==> src/rtl/regseq_pkg.sv <==
// Shared constants and types for the register_sequencer block.
package regseq_pkg;

  localparam int DATA_W = 8;
  localparam int IDX_W  = 3;

  localparam logic [2:0] OP_MOV = 3'd0;
  localparam logic [2:0] OP_ADD = 3'd1;
  localparam logic [2:0] OP_SUB = 3'd2;
  localparam logic [2:0] OP_AND = 3'd3;
  localparam logic [2:0] OP_OR  = 3'd4;
  localparam logic [2:0] OP_XOR = 3'd5;
  localparam logic [2:0] OP_LDI = 3'd6;
  localparam logic [2:0] OP_NOP = 3'd7;

  typedef enum logic [1:0] {
    IDLE  = 2'd0,
    READ  = 2'd1,
    EXEC  = 2'd2,
    WRITE = 2'd3
  } state_t;

endpackage

==> src/rtl/register_sequencer_if.sv <==
// Instruction handshake plus the three-port register file connection.
// Handshake: an instruction transfers on a rising edge where ins_valid and
// ins_ready are both 1; ins_valid seen while ins_ready is 0 is ignored and
// need not be held.
interface register_sequencer_if;
  import regseq_pkg::*;

  logic              ins_valid;
  logic              ins_ready;
  logic [2:0]        ins_op;
  logic [IDX_W-1:0]  ins_dst;
  logic [IDX_W-1:0]  ins_srca;
  logic [IDX_W-1:0]  ins_srcb;
  logic [DATA_W-1:0] ins_imm;

  logic [IDX_W-1:0]  asel;
  logic [IDX_W-1:0]  bsel;
  logic [DATA_W-1:0] aout;
  logic [DATA_W-1:0] bout;
  logic [IDX_W-1:0]  csel;
  logic [DATA_W-1:0] cin;
  logic              cload;

  modport slave (
    input  ins_valid, ins_op, ins_dst, ins_srca, ins_srcb, ins_imm, aout, bout,
    output ins_ready, asel, bsel, csel, cin, cload
  );

  modport master (
    output ins_valid, ins_op, ins_dst, ins_srca, ins_srcb, ins_imm, aout, bout,
    input  ins_ready, asel, bsel, csel, cin, cload
  );

endinterface

==> src/rtl/regseq_alu.sv <==
// Combinational 8-bit ALU; the carry output exists only with REGSEQ_FLAGS_EN.
module regseq_alu
  import regseq_pkg::*;
(
  input  logic [2:0]        op,
  input  logic [DATA_W-1:0] a,
  input  logic [DATA_W-1:0] b,
  input  logic [DATA_W-1:0] imm,
  output logic [DATA_W-1:0] result
`ifdef REGSEQ_FLAGS_EN
  ,
  output logic              carry
`endif
);

  // The extra top bit is the carry (ADD) or borrow (SUB, set when a < b).
`ifdef REGSEQ_FLAGS_EN
  localparam int AW = DATA_W + 1;
`else
  localparam int AW = DATA_W;
`endif

  logic [AW-1:0] sum_w;
  logic [AW-1:0] diff_w;

  assign sum_w  = AW'(a) + AW'(b);
  assign diff_w = AW'(a) - AW'(b);

  always_comb begin
    result = '0;
    case (op)
      OP_MOV:  result = a;
      OP_ADD:  result = sum_w[DATA_W-1:0];
      OP_SUB:  result = diff_w[DATA_W-1:0];
      OP_AND:  result = a & b;
      OP_OR:   result = a | b;
      OP_XOR:  result = a ^ b;
      OP_LDI:  result = imm;
      default: result = '0;
    endcase
  end

`ifdef REGSEQ_FLAGS_EN
  always_comb begin
    carry = 1'b0;
    case (op)
      OP_ADD:  carry = sum_w[AW-1];
      OP_SUB:  carry = diff_w[AW-1];
      default: carry = 1'b0;
    endcase
  end
`endif

endmodule

==> src/rtl/register_sequencer.sv <==
// Four-state sequencer driving the register file read/write ports.
// Optional zero/carry flags are built when REGSEQ_FLAGS_EN is defined.
module register_sequencer
  import regseq_pkg::*;
(
  input  logic                  clk,
  input  logic                  rst,
  register_sequencer_if.slave   bus,
  output state_t                dbg_state,
  output logic                  done
`ifdef REGSEQ_FLAGS_EN
  ,
  output logic                  flag_z,
  output logic                  flag_c
`endif
);

  state_t state_q, state_d;
  logic   idle_phase;
  logic   write_phase;
  logic   accept;

  logic [2:0]        op_q;
  logic [IDX_W-1:0]  dst_q;
  logic [DATA_W-1:0] imm_q;
  logic [DATA_W-1:0] a_q, b_q;
  logic [IDX_W-1:0]  asel_q, bsel_q, csel_q;
  logic [DATA_W-1:0] cin_q;
  logic [DATA_W-1:0] alu_result;

`ifdef REGSEQ_FLAGS_EN
  logic alu_carry;
  logic carry_q;
  logic flag_z_q, flag_c_q;
`endif

  always_ff @(posedge clk) begin
    if (!rst) state_q <= IDLE;
    else      state_q <= state_d;
  end

  always_comb begin
    state_d     = state_q;
    idle_phase  = 1'b0;
    write_phase = 1'b0;
    case (state_q)
      IDLE: begin
        idle_phase = 1'b1;
        if (bus.ins_valid) state_d = READ;
      end
      READ:  state_d = EXEC;
      EXEC:  state_d = WRITE;
      WRITE: begin
        write_phase = 1'b1;
        state_d     = IDLE;
      end
      default: state_d = IDLE;
    endcase
  end

  assign accept = idle_phase & bus.ins_valid;

  regseq_alu u_alu (
    .op     (op_q),
    .a      (a_q),
    .b      (b_q),
    .imm    (imm_q),
    .result (alu_result)
`ifdef REGSEQ_FLAGS_EN
    ,
    .carry  (alu_carry)
`endif
  );

  // The ALU result is registered straight into the write-data register so
  // cin is valid for the whole WRITE cycle and holds afterwards.
  always_ff @(posedge clk) begin
    if (!rst) begin
      op_q   <= OP_MOV;
      dst_q  <= '0;
      imm_q  <= '0;
      a_q    <= '0;
      b_q    <= '0;
      asel_q <= '0;
      bsel_q <= '0;
      csel_q <= '0;
      cin_q  <= '0;
    end else begin
      if (accept) begin
        op_q   <= bus.ins_op;
        dst_q  <= bus.ins_dst;
        imm_q  <= bus.ins_imm;
        asel_q <= bus.ins_srca;
        bsel_q <= bus.ins_srcb;
      end
      if (state_q == READ) begin
        a_q <= bus.aout;
        b_q <= bus.bout;
      end
      if (state_q == EXEC) begin
        csel_q <= dst_q;
        cin_q  <= alu_result;
      end
    end
  end

`ifdef REGSEQ_FLAGS_EN
  always_ff @(posedge clk) begin
    if (!rst) begin
      carry_q  <= 1'b0;
      flag_z_q <= 1'b0;
      flag_c_q <= 1'b0;
    end else begin
      if (state_q == EXEC) carry_q <= alu_carry;
      if (state_q == WRITE) begin
        case (op_q)
          OP_ADD, OP_SUB: begin
            flag_z_q <= (cin_q == '0);
            flag_c_q <= carry_q;
          end
          OP_AND, OP_OR, OP_XOR: begin
            flag_z_q <= (cin_q == '0);
            flag_c_q <= 1'b0;
          end
          default: ;
        endcase
      end
    end
  end

  assign flag_z = flag_z_q;
  assign flag_c = flag_c_q;
`endif

  // Gating with rst lets a reset landing in WRITE suppress that edge's write.
  assign bus.ins_ready = idle_phase & rst;
  assign bus.cload     = write_phase & (op_q != OP_NOP) & rst;
  assign done          = write_phase & rst;
  assign bus.asel      = asel_q;
  assign bus.bsel      = bsel_q;
  assign bus.csel      = csel_q;
  assign bus.cin       = cin_q;
  assign dbg_state     = state_q;

endmodule

==> src/flat_wrapper.sv <==
// flat-port wrapper written by rule: the top's interface ports become plain ports
module register_sequencer_flat import regseq_pkg::*;
  (clk, rst, dbg_state, done, bus_ins_valid, bus_ins_op, bus_ins_dst, bus_ins_srca, bus_ins_srcb, bus_ins_imm, bus_aout, bus_bout, bus_ins_ready, bus_asel, bus_bsel, bus_csel, bus_cin, bus_cload);
  register_sequencer_if bus_i ();
  input  logic clk;
  input  logic rst;
  output state_t dbg_state;
  output logic done;
  input wire logic [$bits(bus_i.ins_valid)-1:0] bus_ins_valid;
  input wire logic [$bits(bus_i.ins_op)-1:0] bus_ins_op;
  input wire logic [$bits(bus_i.ins_dst)-1:0] bus_ins_dst;
  input wire logic [$bits(bus_i.ins_srca)-1:0] bus_ins_srca;
  input wire logic [$bits(bus_i.ins_srcb)-1:0] bus_ins_srcb;
  input wire logic [$bits(bus_i.ins_imm)-1:0] bus_ins_imm;
  input wire logic [$bits(bus_i.aout)-1:0] bus_aout;
  input wire logic [$bits(bus_i.bout)-1:0] bus_bout;
  output wire logic [$bits(bus_i.ins_ready)-1:0] bus_ins_ready;
  output wire logic [$bits(bus_i.asel)-1:0] bus_asel;
  output wire logic [$bits(bus_i.bsel)-1:0] bus_bsel;
  output wire logic [$bits(bus_i.csel)-1:0] bus_csel;
  output wire logic [$bits(bus_i.cin)-1:0] bus_cin;
  output wire logic [$bits(bus_i.cload)-1:0] bus_cload;
  assign bus_i.ins_valid = bus_ins_valid;
  assign bus_i.ins_op = bus_ins_op;
  assign bus_i.ins_dst = bus_ins_dst;
  assign bus_i.ins_srca = bus_ins_srca;
  assign bus_i.ins_srcb = bus_ins_srcb;
  assign bus_i.ins_imm = bus_ins_imm;
  assign bus_i.aout = bus_aout;
  assign bus_i.bout = bus_bout;
  assign bus_ins_ready = bus_i.ins_ready;
  assign bus_asel = bus_i.asel;
  assign bus_bsel = bus_i.bsel;
  assign bus_csel = bus_i.csel;
  assign bus_cin = bus_i.cin;
  assign bus_cload = bus_i.cload;
  register_sequencer u_core (.clk(clk), .rst(rst), .bus(bus_i), .dbg_state(dbg_state), .done(done));
endmodule
==> config.mk <==
export PLATFORM = asap7
export DESIGN_NAME = register_sequencer_flat
export DESIGN_NICKNAME = d
export VERILOG_FILES = /design/src/rtl/regseq_pkg.sv /design/src/rtl/register_sequencer_if.sv /design/src/rtl/regseq_alu.sv /design/src/rtl/register_sequencer.sv /design/src/flat_wrapper.sv
export SDC_FILE = /design/constraint.sdc
export NUM_CORES = 1
export LEC_CHECK = 0
export ABC_CLOCK_PERIOD_IN_PS = 760
export BUFFER_PORTS_ARGS = -buffer_cell BUFx4_ASAP7_75t_R
export CORE_ASPECT_RATIO = 1.25
export CORE_MARGIN = 1
export CORE_UTILIZATION = 35
export CORNER = WC
export DETAILED_ROUTE_END_ITERATION = 16
export GPL_TIMING_DRIVEN = 0
export SKIP_CTS_REPAIR_TIMING = 1
export SLEW_MARGIN = 15
export SYNTH_ARGS = -nofsm -noshare
export SYNTH_HDL_FRONTEND = slang
export SYNTH_SLANG_ARGS = --single-unit
==> constraint.sdc <==
# times in ps, capacitances in fF
create_clock -name clk -period 760 [get_ports clk]
set_clock_uncertainty 10 [all_clocks]
set_input_delay 152 -clock clk [delete_from_list [all_inputs] [get_ports clk]]
set_output_delay 152 -clock clk [all_outputs]
set_load 5 [all_outputs]
==> results.cfg, run 1 <==
[drt]
wire_per_inst_um = 1.90
vias = 3546
wl_um = 1020
vias_per_cell = 6.59
drt_first_iter_violations = 76
drt_pass1_iterations = 4
ant_nets = 0
post-route-drc-count = 0

[global_route]
grt_overflow = 0
grtUsagem3_pct = 14.5
grt_pass1_vias = 3344
gr-usage-m2_pct = 14.6
top_usage_layer = M2
grt_usage_pct = 6.97
grt_max_degree = 16
use_m4_pct = 1.63
grt_pass1_wl_um = 1590

[pwr]
power_frac_seq_pct = 39.1
total_power_w = 0.000186
ir_drop_mv = 0.863
internal_power_w = 0.000125
combPwrFrac_pct = 42.4
pwr_density_cell_nw_per_um2 = 3340
clkPwrFrac_pct = 18.5
leakagePower_nw = 720
netSwitchingPower_w = 0.0000608
switching_share_pct = 32.7

[logic_synthesis]
synth_nets = 417
ys_ff_latch = 49
synth_xor_area_share_pct = 6.67
seq_area_frac_synth_pct = 31.1
synth.distinct_cells = 36
postSynthAreaPerCell_um2 = 0.122
synth_fa_ha_area_share_pct = 1.17
synth_area_um2 = 45.9
yosysWarnings = 1
synthArstFlopShare_pct = 0
synth_ff_type = DFFHQNx1
netlist_instances = 376
synth_compound_area_share_pct = 29.4
synth_simple_gate_area_share_pct = 16.6
synth_comb_area_leader = compound AO/OA/AOI/OAI gates

[timing]
fin_crit_ps = 698
fin_crit_sh_pct = 91.9
hold_violations = 0
maxSlewHeadroom_pct = 61.6
rsz0062_at_grt = false
whs_ps = 84.1
slew_violations = 0
fmax_mhz = 1430
tns_ps = 0
setup_violations = 0
worst_pin_slew_ps = 123
timing.final.ws_setup_ps = 61.5

[floorplanning]
die_y_um = 14.8
fp.dieW_um = 12.2
io_pins = 61
die_area_um2 = 181
placementRows = 47
coreArea_um2 = 130
initial_core_util_pct = 35.5

[clock_tree]
clock_path_buffers = 2
h-tree-depth = 2
clock_sinks = 49
tritoncts = done
root_buffer = BUFx4
clock_latency_ps = 85
clkTransAtPathRegs_ps = 44
numCtsBuffers = 5

[placement]
gp_congestion = 0.590
io_buffers = 60
hpwlAfterDp_um = 797
dp_slack_ps = 75.1

[worst_hold_path]
min_path_type = reg -> reg

[cells_and_area]
nFillCells = 687
syn2layout_area_growth_pct = 21.2
drive_gt1_share_pct = 54.3
nets = 484
antenna_cells = 0

[critical_path]
worst-setup-path-type = reg -> reg
cp_max_fo = 10
arrival_ps = 772
setup.worst_path.end_class = flop
cp-start-kind = flop
cp.required_ps = 834
reg2reg_slack_ps = 62

[run_status]
status = completed

[run]
maxCapViolCount = 0
[critical path, stage by stage, from the launching register on]
cell      delay [ps]
DFFHQNx1          80
BUFx2             49
INVx1             57
OR3x1             59
AND2x2            40
XNOR2x2           56
FAx1              66
FAx1              63
INVx1             30
AOI22x1           17
AO32x1            67
OA211x2           56
OR3x1             42
[power by group through the flow]
stage / Clock [W] / Combinational, W / Sequential, W
finish: 0.0000344 / 0.0000788 / 0.0000728
global route: 0.0000369 / 0.0000822 / 0.0000733
CTS: 0.0000353 / 0.0000789 / 0.0000729
detailed placement: 0 / 0.0000787 / 0.0000753
global placement: 0 / 0.0000782 / 0.0000753
floorplan: 0 / 0.0000642 / 0.0000744
[flip-flops by register name, indices dropped and copies added, names as in the netlist]
name	cells
u_core.bus.bsel	3
u_core.dbg_state	2
u_core.bus.csel	3
u_core.dst_q	3
u_core.bus.cin	8
u_core.op_q	3
u_core.a_q	8
u_core.imm_q	8
u_core.bus.asel	3
u_core.b_q	8
[path summary, 6_finish.rpt]
path	startpoint	to	depth (start not counted)
hold reg to reg	u_core.bus.cin[4]$_SDFFE_PN0P_	u_core.bus.cin[4]$_SDFFE_PN0P_	1
hold / removal	u_core.bus.cin[4]$_SDFFE_PN0P_	u_core.bus.cin[4]$_SDFFE_PN0P_	1
setup / recovery	u_core.op_q[2]$_SDFFE_PN0P_	u_core.bus.cin[7]$_SDFFE_PN0P_	12
setup reg to reg	u_core.op_q[2]$_SDFFE_PN0P_	u_core.bus.cin[7]$_SDFFE_PN0P_	12
[cell type report]
| class | instances | area, um2 | area share (%) |
|---|---|---|---|
| plain buffers | 69 | 5.26 | 9.46 |
| clock buffers | 6 | 0.714 | 1.28 |
| clock inverters | 2 | 0.146 | 0.262 |
| inverters | 37 | 1.63 | 2.93 |
| multi-input cells | 221 | 24.7 | 44.5 |
| flip-flops and latches | 49 | 14.3 | 25.7 |
| well taps | 94 | 2.74 | 4.93 |
| repair buffers | 60 | 6.12 | 11.0 |
[kinds of logic after synthesis]
| group | after synthesis |
|---|---|
| AO/OA/AOI/OAI | 114 |
| flip-flops | 49 |
| AND/OR/NAND/NOR | 85 |
| adder cells (fa/ha/maj) | 3 |
| XOR/XNOR | 19 |
| buffers and inverters | 106 |
[through the flow]
stage               area, um2  std cells  utilization (%)
global route             55.7        538             43.0
finish                   55.7        538             43.0
floorplan                45.9        376                -
CTS                      55.7        538             43.0
detailed placement       54.8        530             42.3
global placement         54.8        530             42.3
[cells in the final DEF (no fill, tap or decap), drive strengths merged, types with 6 or more instances in the layout]
cell,instances
OR2,6
DFFHQN,49
NAND2,40
AND2,6
XNOR2,13
OA21,11
XOR2,6
INV,39
AND3,8
OA211,52
OAI21,6
AO32,7
OR3,18
BUF,135
AO21,17
[metal layers]
metal,routed length [um],vias to the layer above,share of wire [%]
M7,0,-,0
M6,0,0,0
M5,57,2,5.6
M4,60,55,5.9
M3,514,176,50
M2,389,1920,38
M1,-,1393,-
[cells in the mapped netlist, types with 6 or more instances]
cell / count / area (um2)
AO32x1: 7 / 0.816
NAND2x1: 40 / 3.50
OA21x2: 11 / 1.12
AO21x1: 17 / 1.49
OAI21x1: 6 / 0.700
AND2x2: 6 / 0.525
OR3x1: 18 / 1.57
OR2x2: 6 / 0.525
XNOR2x2: 12 / 1.92
INVx1: 36 / 1.57
AND3x1: 8 / 0.700
OA211x2: 52 / 6.07
BUFx2: 65 / 4.74
DFFHQNx1: 49 / 14.3
XOR2x2: 6 / 0.962
Power figures use the tool's default switching activity.
==> inputs of run 2 (changes only) <==
--- a/config.mk
+++ b/config.mk
@@ -5,14 +5,14 @@
 export SDC_FILE = /design/constraint.sdc
 export NUM_CORES = 1
 export LEC_CHECK = 0
-export ABC_CLOCK_PERIOD_IN_PS = 760
 export BUFFER_PORTS_ARGS = -buffer_cell BUFx4_ASAP7_75t_R
 export CORE_ASPECT_RATIO = 1.25
 export CORE_MARGIN = 1
-export CORE_UTILIZATION = 35
+export CORE_UTILIZATION = 50
 export CORNER = WC
 export DETAILED_ROUTE_END_ITERATION = 16
 export GPL_TIMING_DRIVEN = 0
+export PLACE_DENSITY = 0.74
 export SKIP_CTS_REPAIR_TIMING = 1
 export SLEW_MARGIN = 15
 export SYNTH_ARGS = -nofsm -noshare
==> run 2 against run 1 <==
  * Hold slack lost 5.1 ps
  * Global-route usage is 1.8 points higher
  * Final area shrank 0.63%
  * Count of clock-buffer cells in the layout unchanged
  * Non-clock buffer count is the same
  * Critical path type unchanged
  * Fmax barely moved
  * Worst setup slack improved by 0.46 ps
  * Flip-flop and latch count unchanged
  * Via count unchanged
==> results.cfg, run 2 (synthesis results as in run 1) <==
[floorplanning]
io_pins = 61
placementRows = 39
fp.dieW_um = 10.6
die_y_um = 12.7
initial_core_util_pct = 51.1
die_area_um2 = 134
coreArea_um2 = 89.8

[drt]
m3WireLength_um = 471
m2Wirelength_um = 349
wire_per_inst_um = 1.82
post-route-drc-count = 0
wl_um = 948
vias_per_cell = 6.79
ant_nets = 0
vias = 3546
drt_pass1_iterations = 4
dr_wl_m4_um = 75
drt_first_iter_violations = 76

[clock_tree]
clock_sinks = 49
h-tree-depth = 2
clock_path_buffers = 2
clkTransAtPathRegs_ps = 76
numCtsBuffers = 5
tritoncts = done
root_buffer = BUFx2
clock_latency_ps = 90

[worst_hold_path]
min_path_cells = 1
min_path_type = reg -> reg

[global_route]
grt_max_degree = 17
grt_pass1_wl_um = 1510
use_m4_pct = 2.85
grt_usage_pct = 8.79
gr-usage-m2_pct = 19.0
grt_overflow = 0
grtUsagem3_pct = 17.5
grt_pass1_vias = 3243
top_usage_layer = M2

[cells_and_area]
nets = 484
seqCellArea_um2 = 14.3
syn2layout_area_growth_pct = 20.4
final_common_cell = BUFx2
drive_gt1_share_pct = 54.3
nFillCells = 502
final_util_pct = 61.6
final_cell_mix = BUFx2, BUFx4, OA211x2, DFFHQNx1, NAND2x1
multiInputGateArea_um2 = 24.7
antenna_cells = 0

[critical_path]
reg2reg_slack_ps = 62
crit-reg2reg-launch = u_core.op_q[2]$_SDFFE_PN0P_
crit_family = buffers and inverters
cp-start-kind = flop
critPathLaunch = u_core.op_q[2]$_SDFFE_PN0P_
arrival_ps = 759
setup.worst_path.end_class = flop
reg2reg_depth = 12
cp.required_ps = 821
path_cells = BUFx2 > INVx1 > OR3x1 > AND2x2 > XNOR2x2 > FAx1 > FAx1 > INVx1 > AOI22x1 > AO32x1 > XNOR2x2 > OA21x2
r2r-end = u_core.bus.cin[5]$_SDFFE_PN0P_
cp.depth = 12
worst-setup-path-type = reg -> reg
critPathBufInv = 3
cp_slowest_cell = DFFHQNx1
cp_max_fo = 10
slowest_delay_ps = 88
crit_path_end = u_core.bus.cin[5]$_SDFFE_PN0P_

[timing]
slew_violations = 0
worst_pin_slew_ps = 123
tns_ps = 0
fin_crit_ps = 698
rsz0062_at_grt = false
setup_violations = 0
fmax_mhz = 1430
fin_crit_sh_pct = 91.8
maxSlewHeadroom_pct = 61.7
hold_violations = 0
whs_ps = 78.9

[pwr]
ir_drop_mv = 1.83
leakagePower_nw = 723
pwr_density_cell_nw_per_um2 = 3420

[placement]
io_buffers = 60
hpwlAfterDp_um = 749
gp_congestion = 0.622

[run]
maxCapViolCount = 0

[run_status]
status = completed
run 2: changes by cell type in the layout (fill, tap and decap cells not counted):
cell	before	now
BUFx2	65	70
BUFx10	1	0
BUFx24	0	1
BUFx4	65	60
INVx5	0	1
INVx3	2	1
run 2: power breakdown:
group / internal [W] / leakage [nW] / switching (W)
clock network: 0.0000169 / 17.4 / 0.0000207
logic: 0.0000422 / 571 / 0.0000359
registers: 0.0000679 / 134 / 0.00000478
run 2: cell type report:
type / instances / area share, %
buffer: 69 / 9.52
clock buffer: 6 / 1.45
clock inverter: 2 / 0.316
tap: 78 / 4.11
sequential: 49 / 25.8
inverter: 37 / 2.95
multi-input combinational: 221 / 44.7
timing repair buffer: 60 / 11.1
run 2: layer usage:
metal	part of all wire (%)	vias to the layer above
M1	-	1393
M2	37	1891
M3	50	200
M4	7.9	62
M5	5.4	0
M6	0	0
M7	0	-
run 2: how the worst min path moves through the flow:
| stage | startpoint | to |
|---|---|---|
| CTS | u_core.bus.cin[4]$_SDFFE_PN0P_ | u_core.bus.cin[4]$_SDFFE_PN0P_ |
| detailed placement | u_core.bus.cin[4]$_SDFFE_PN0P_ | u_core.bus.cin[4]$_SDFFE_PN0P_ |
| global route | u_core.bus.cin[4]$_SDFFE_PN0P_ | u_core.bus.cin[4]$_SDFFE_PN0P_ |
| floorplan | u_core.bus.cin[4]$_SDFFE_PN0P_ | u_core.bus.cin[4]$_SDFFE_PN0P_ |
| global placement | u_core.bus.cin[4]$_SDFFE_PN0P_ | u_core.bus.cin[4]$_SDFFE_PN0P_ |
| finish | u_core.bus.cin[4]$_SDFFE_PN0P_ | u_core.bus.cin[4]$_SDFFE_PN0P_ |
run 2: worst reg2reg max path, stage delays in order (launching register included):
cell and delay [ps]:
DFFHQNx1 88, BUFx2 50, INVx1 59, OR3x1 54, AND2x2 37, XNOR2x2 56, FAx1 66, FAx1 64
INVx1 30, AOI22x1 17, AO32x1 67, XNOR2x2 51, OA21x2 29
run 2: through the flow:
stage | cells | worst slack (ps) | total power (W) | cell area, um2
floorplan | 376 | 131 | 0.000139 | 45.9
global placement | 514 | 86.8 | 0.000153 | 54.3
detailed placement | 514 | 81.7 | 0.000154 | 54.3
CTS | 522 | 65.8 | 0.000190 | 55.3
global route | 522 | 35.0 | 0.000195 | 55.3
finish | 522 | 62.0 | 0.000189 | 55.3
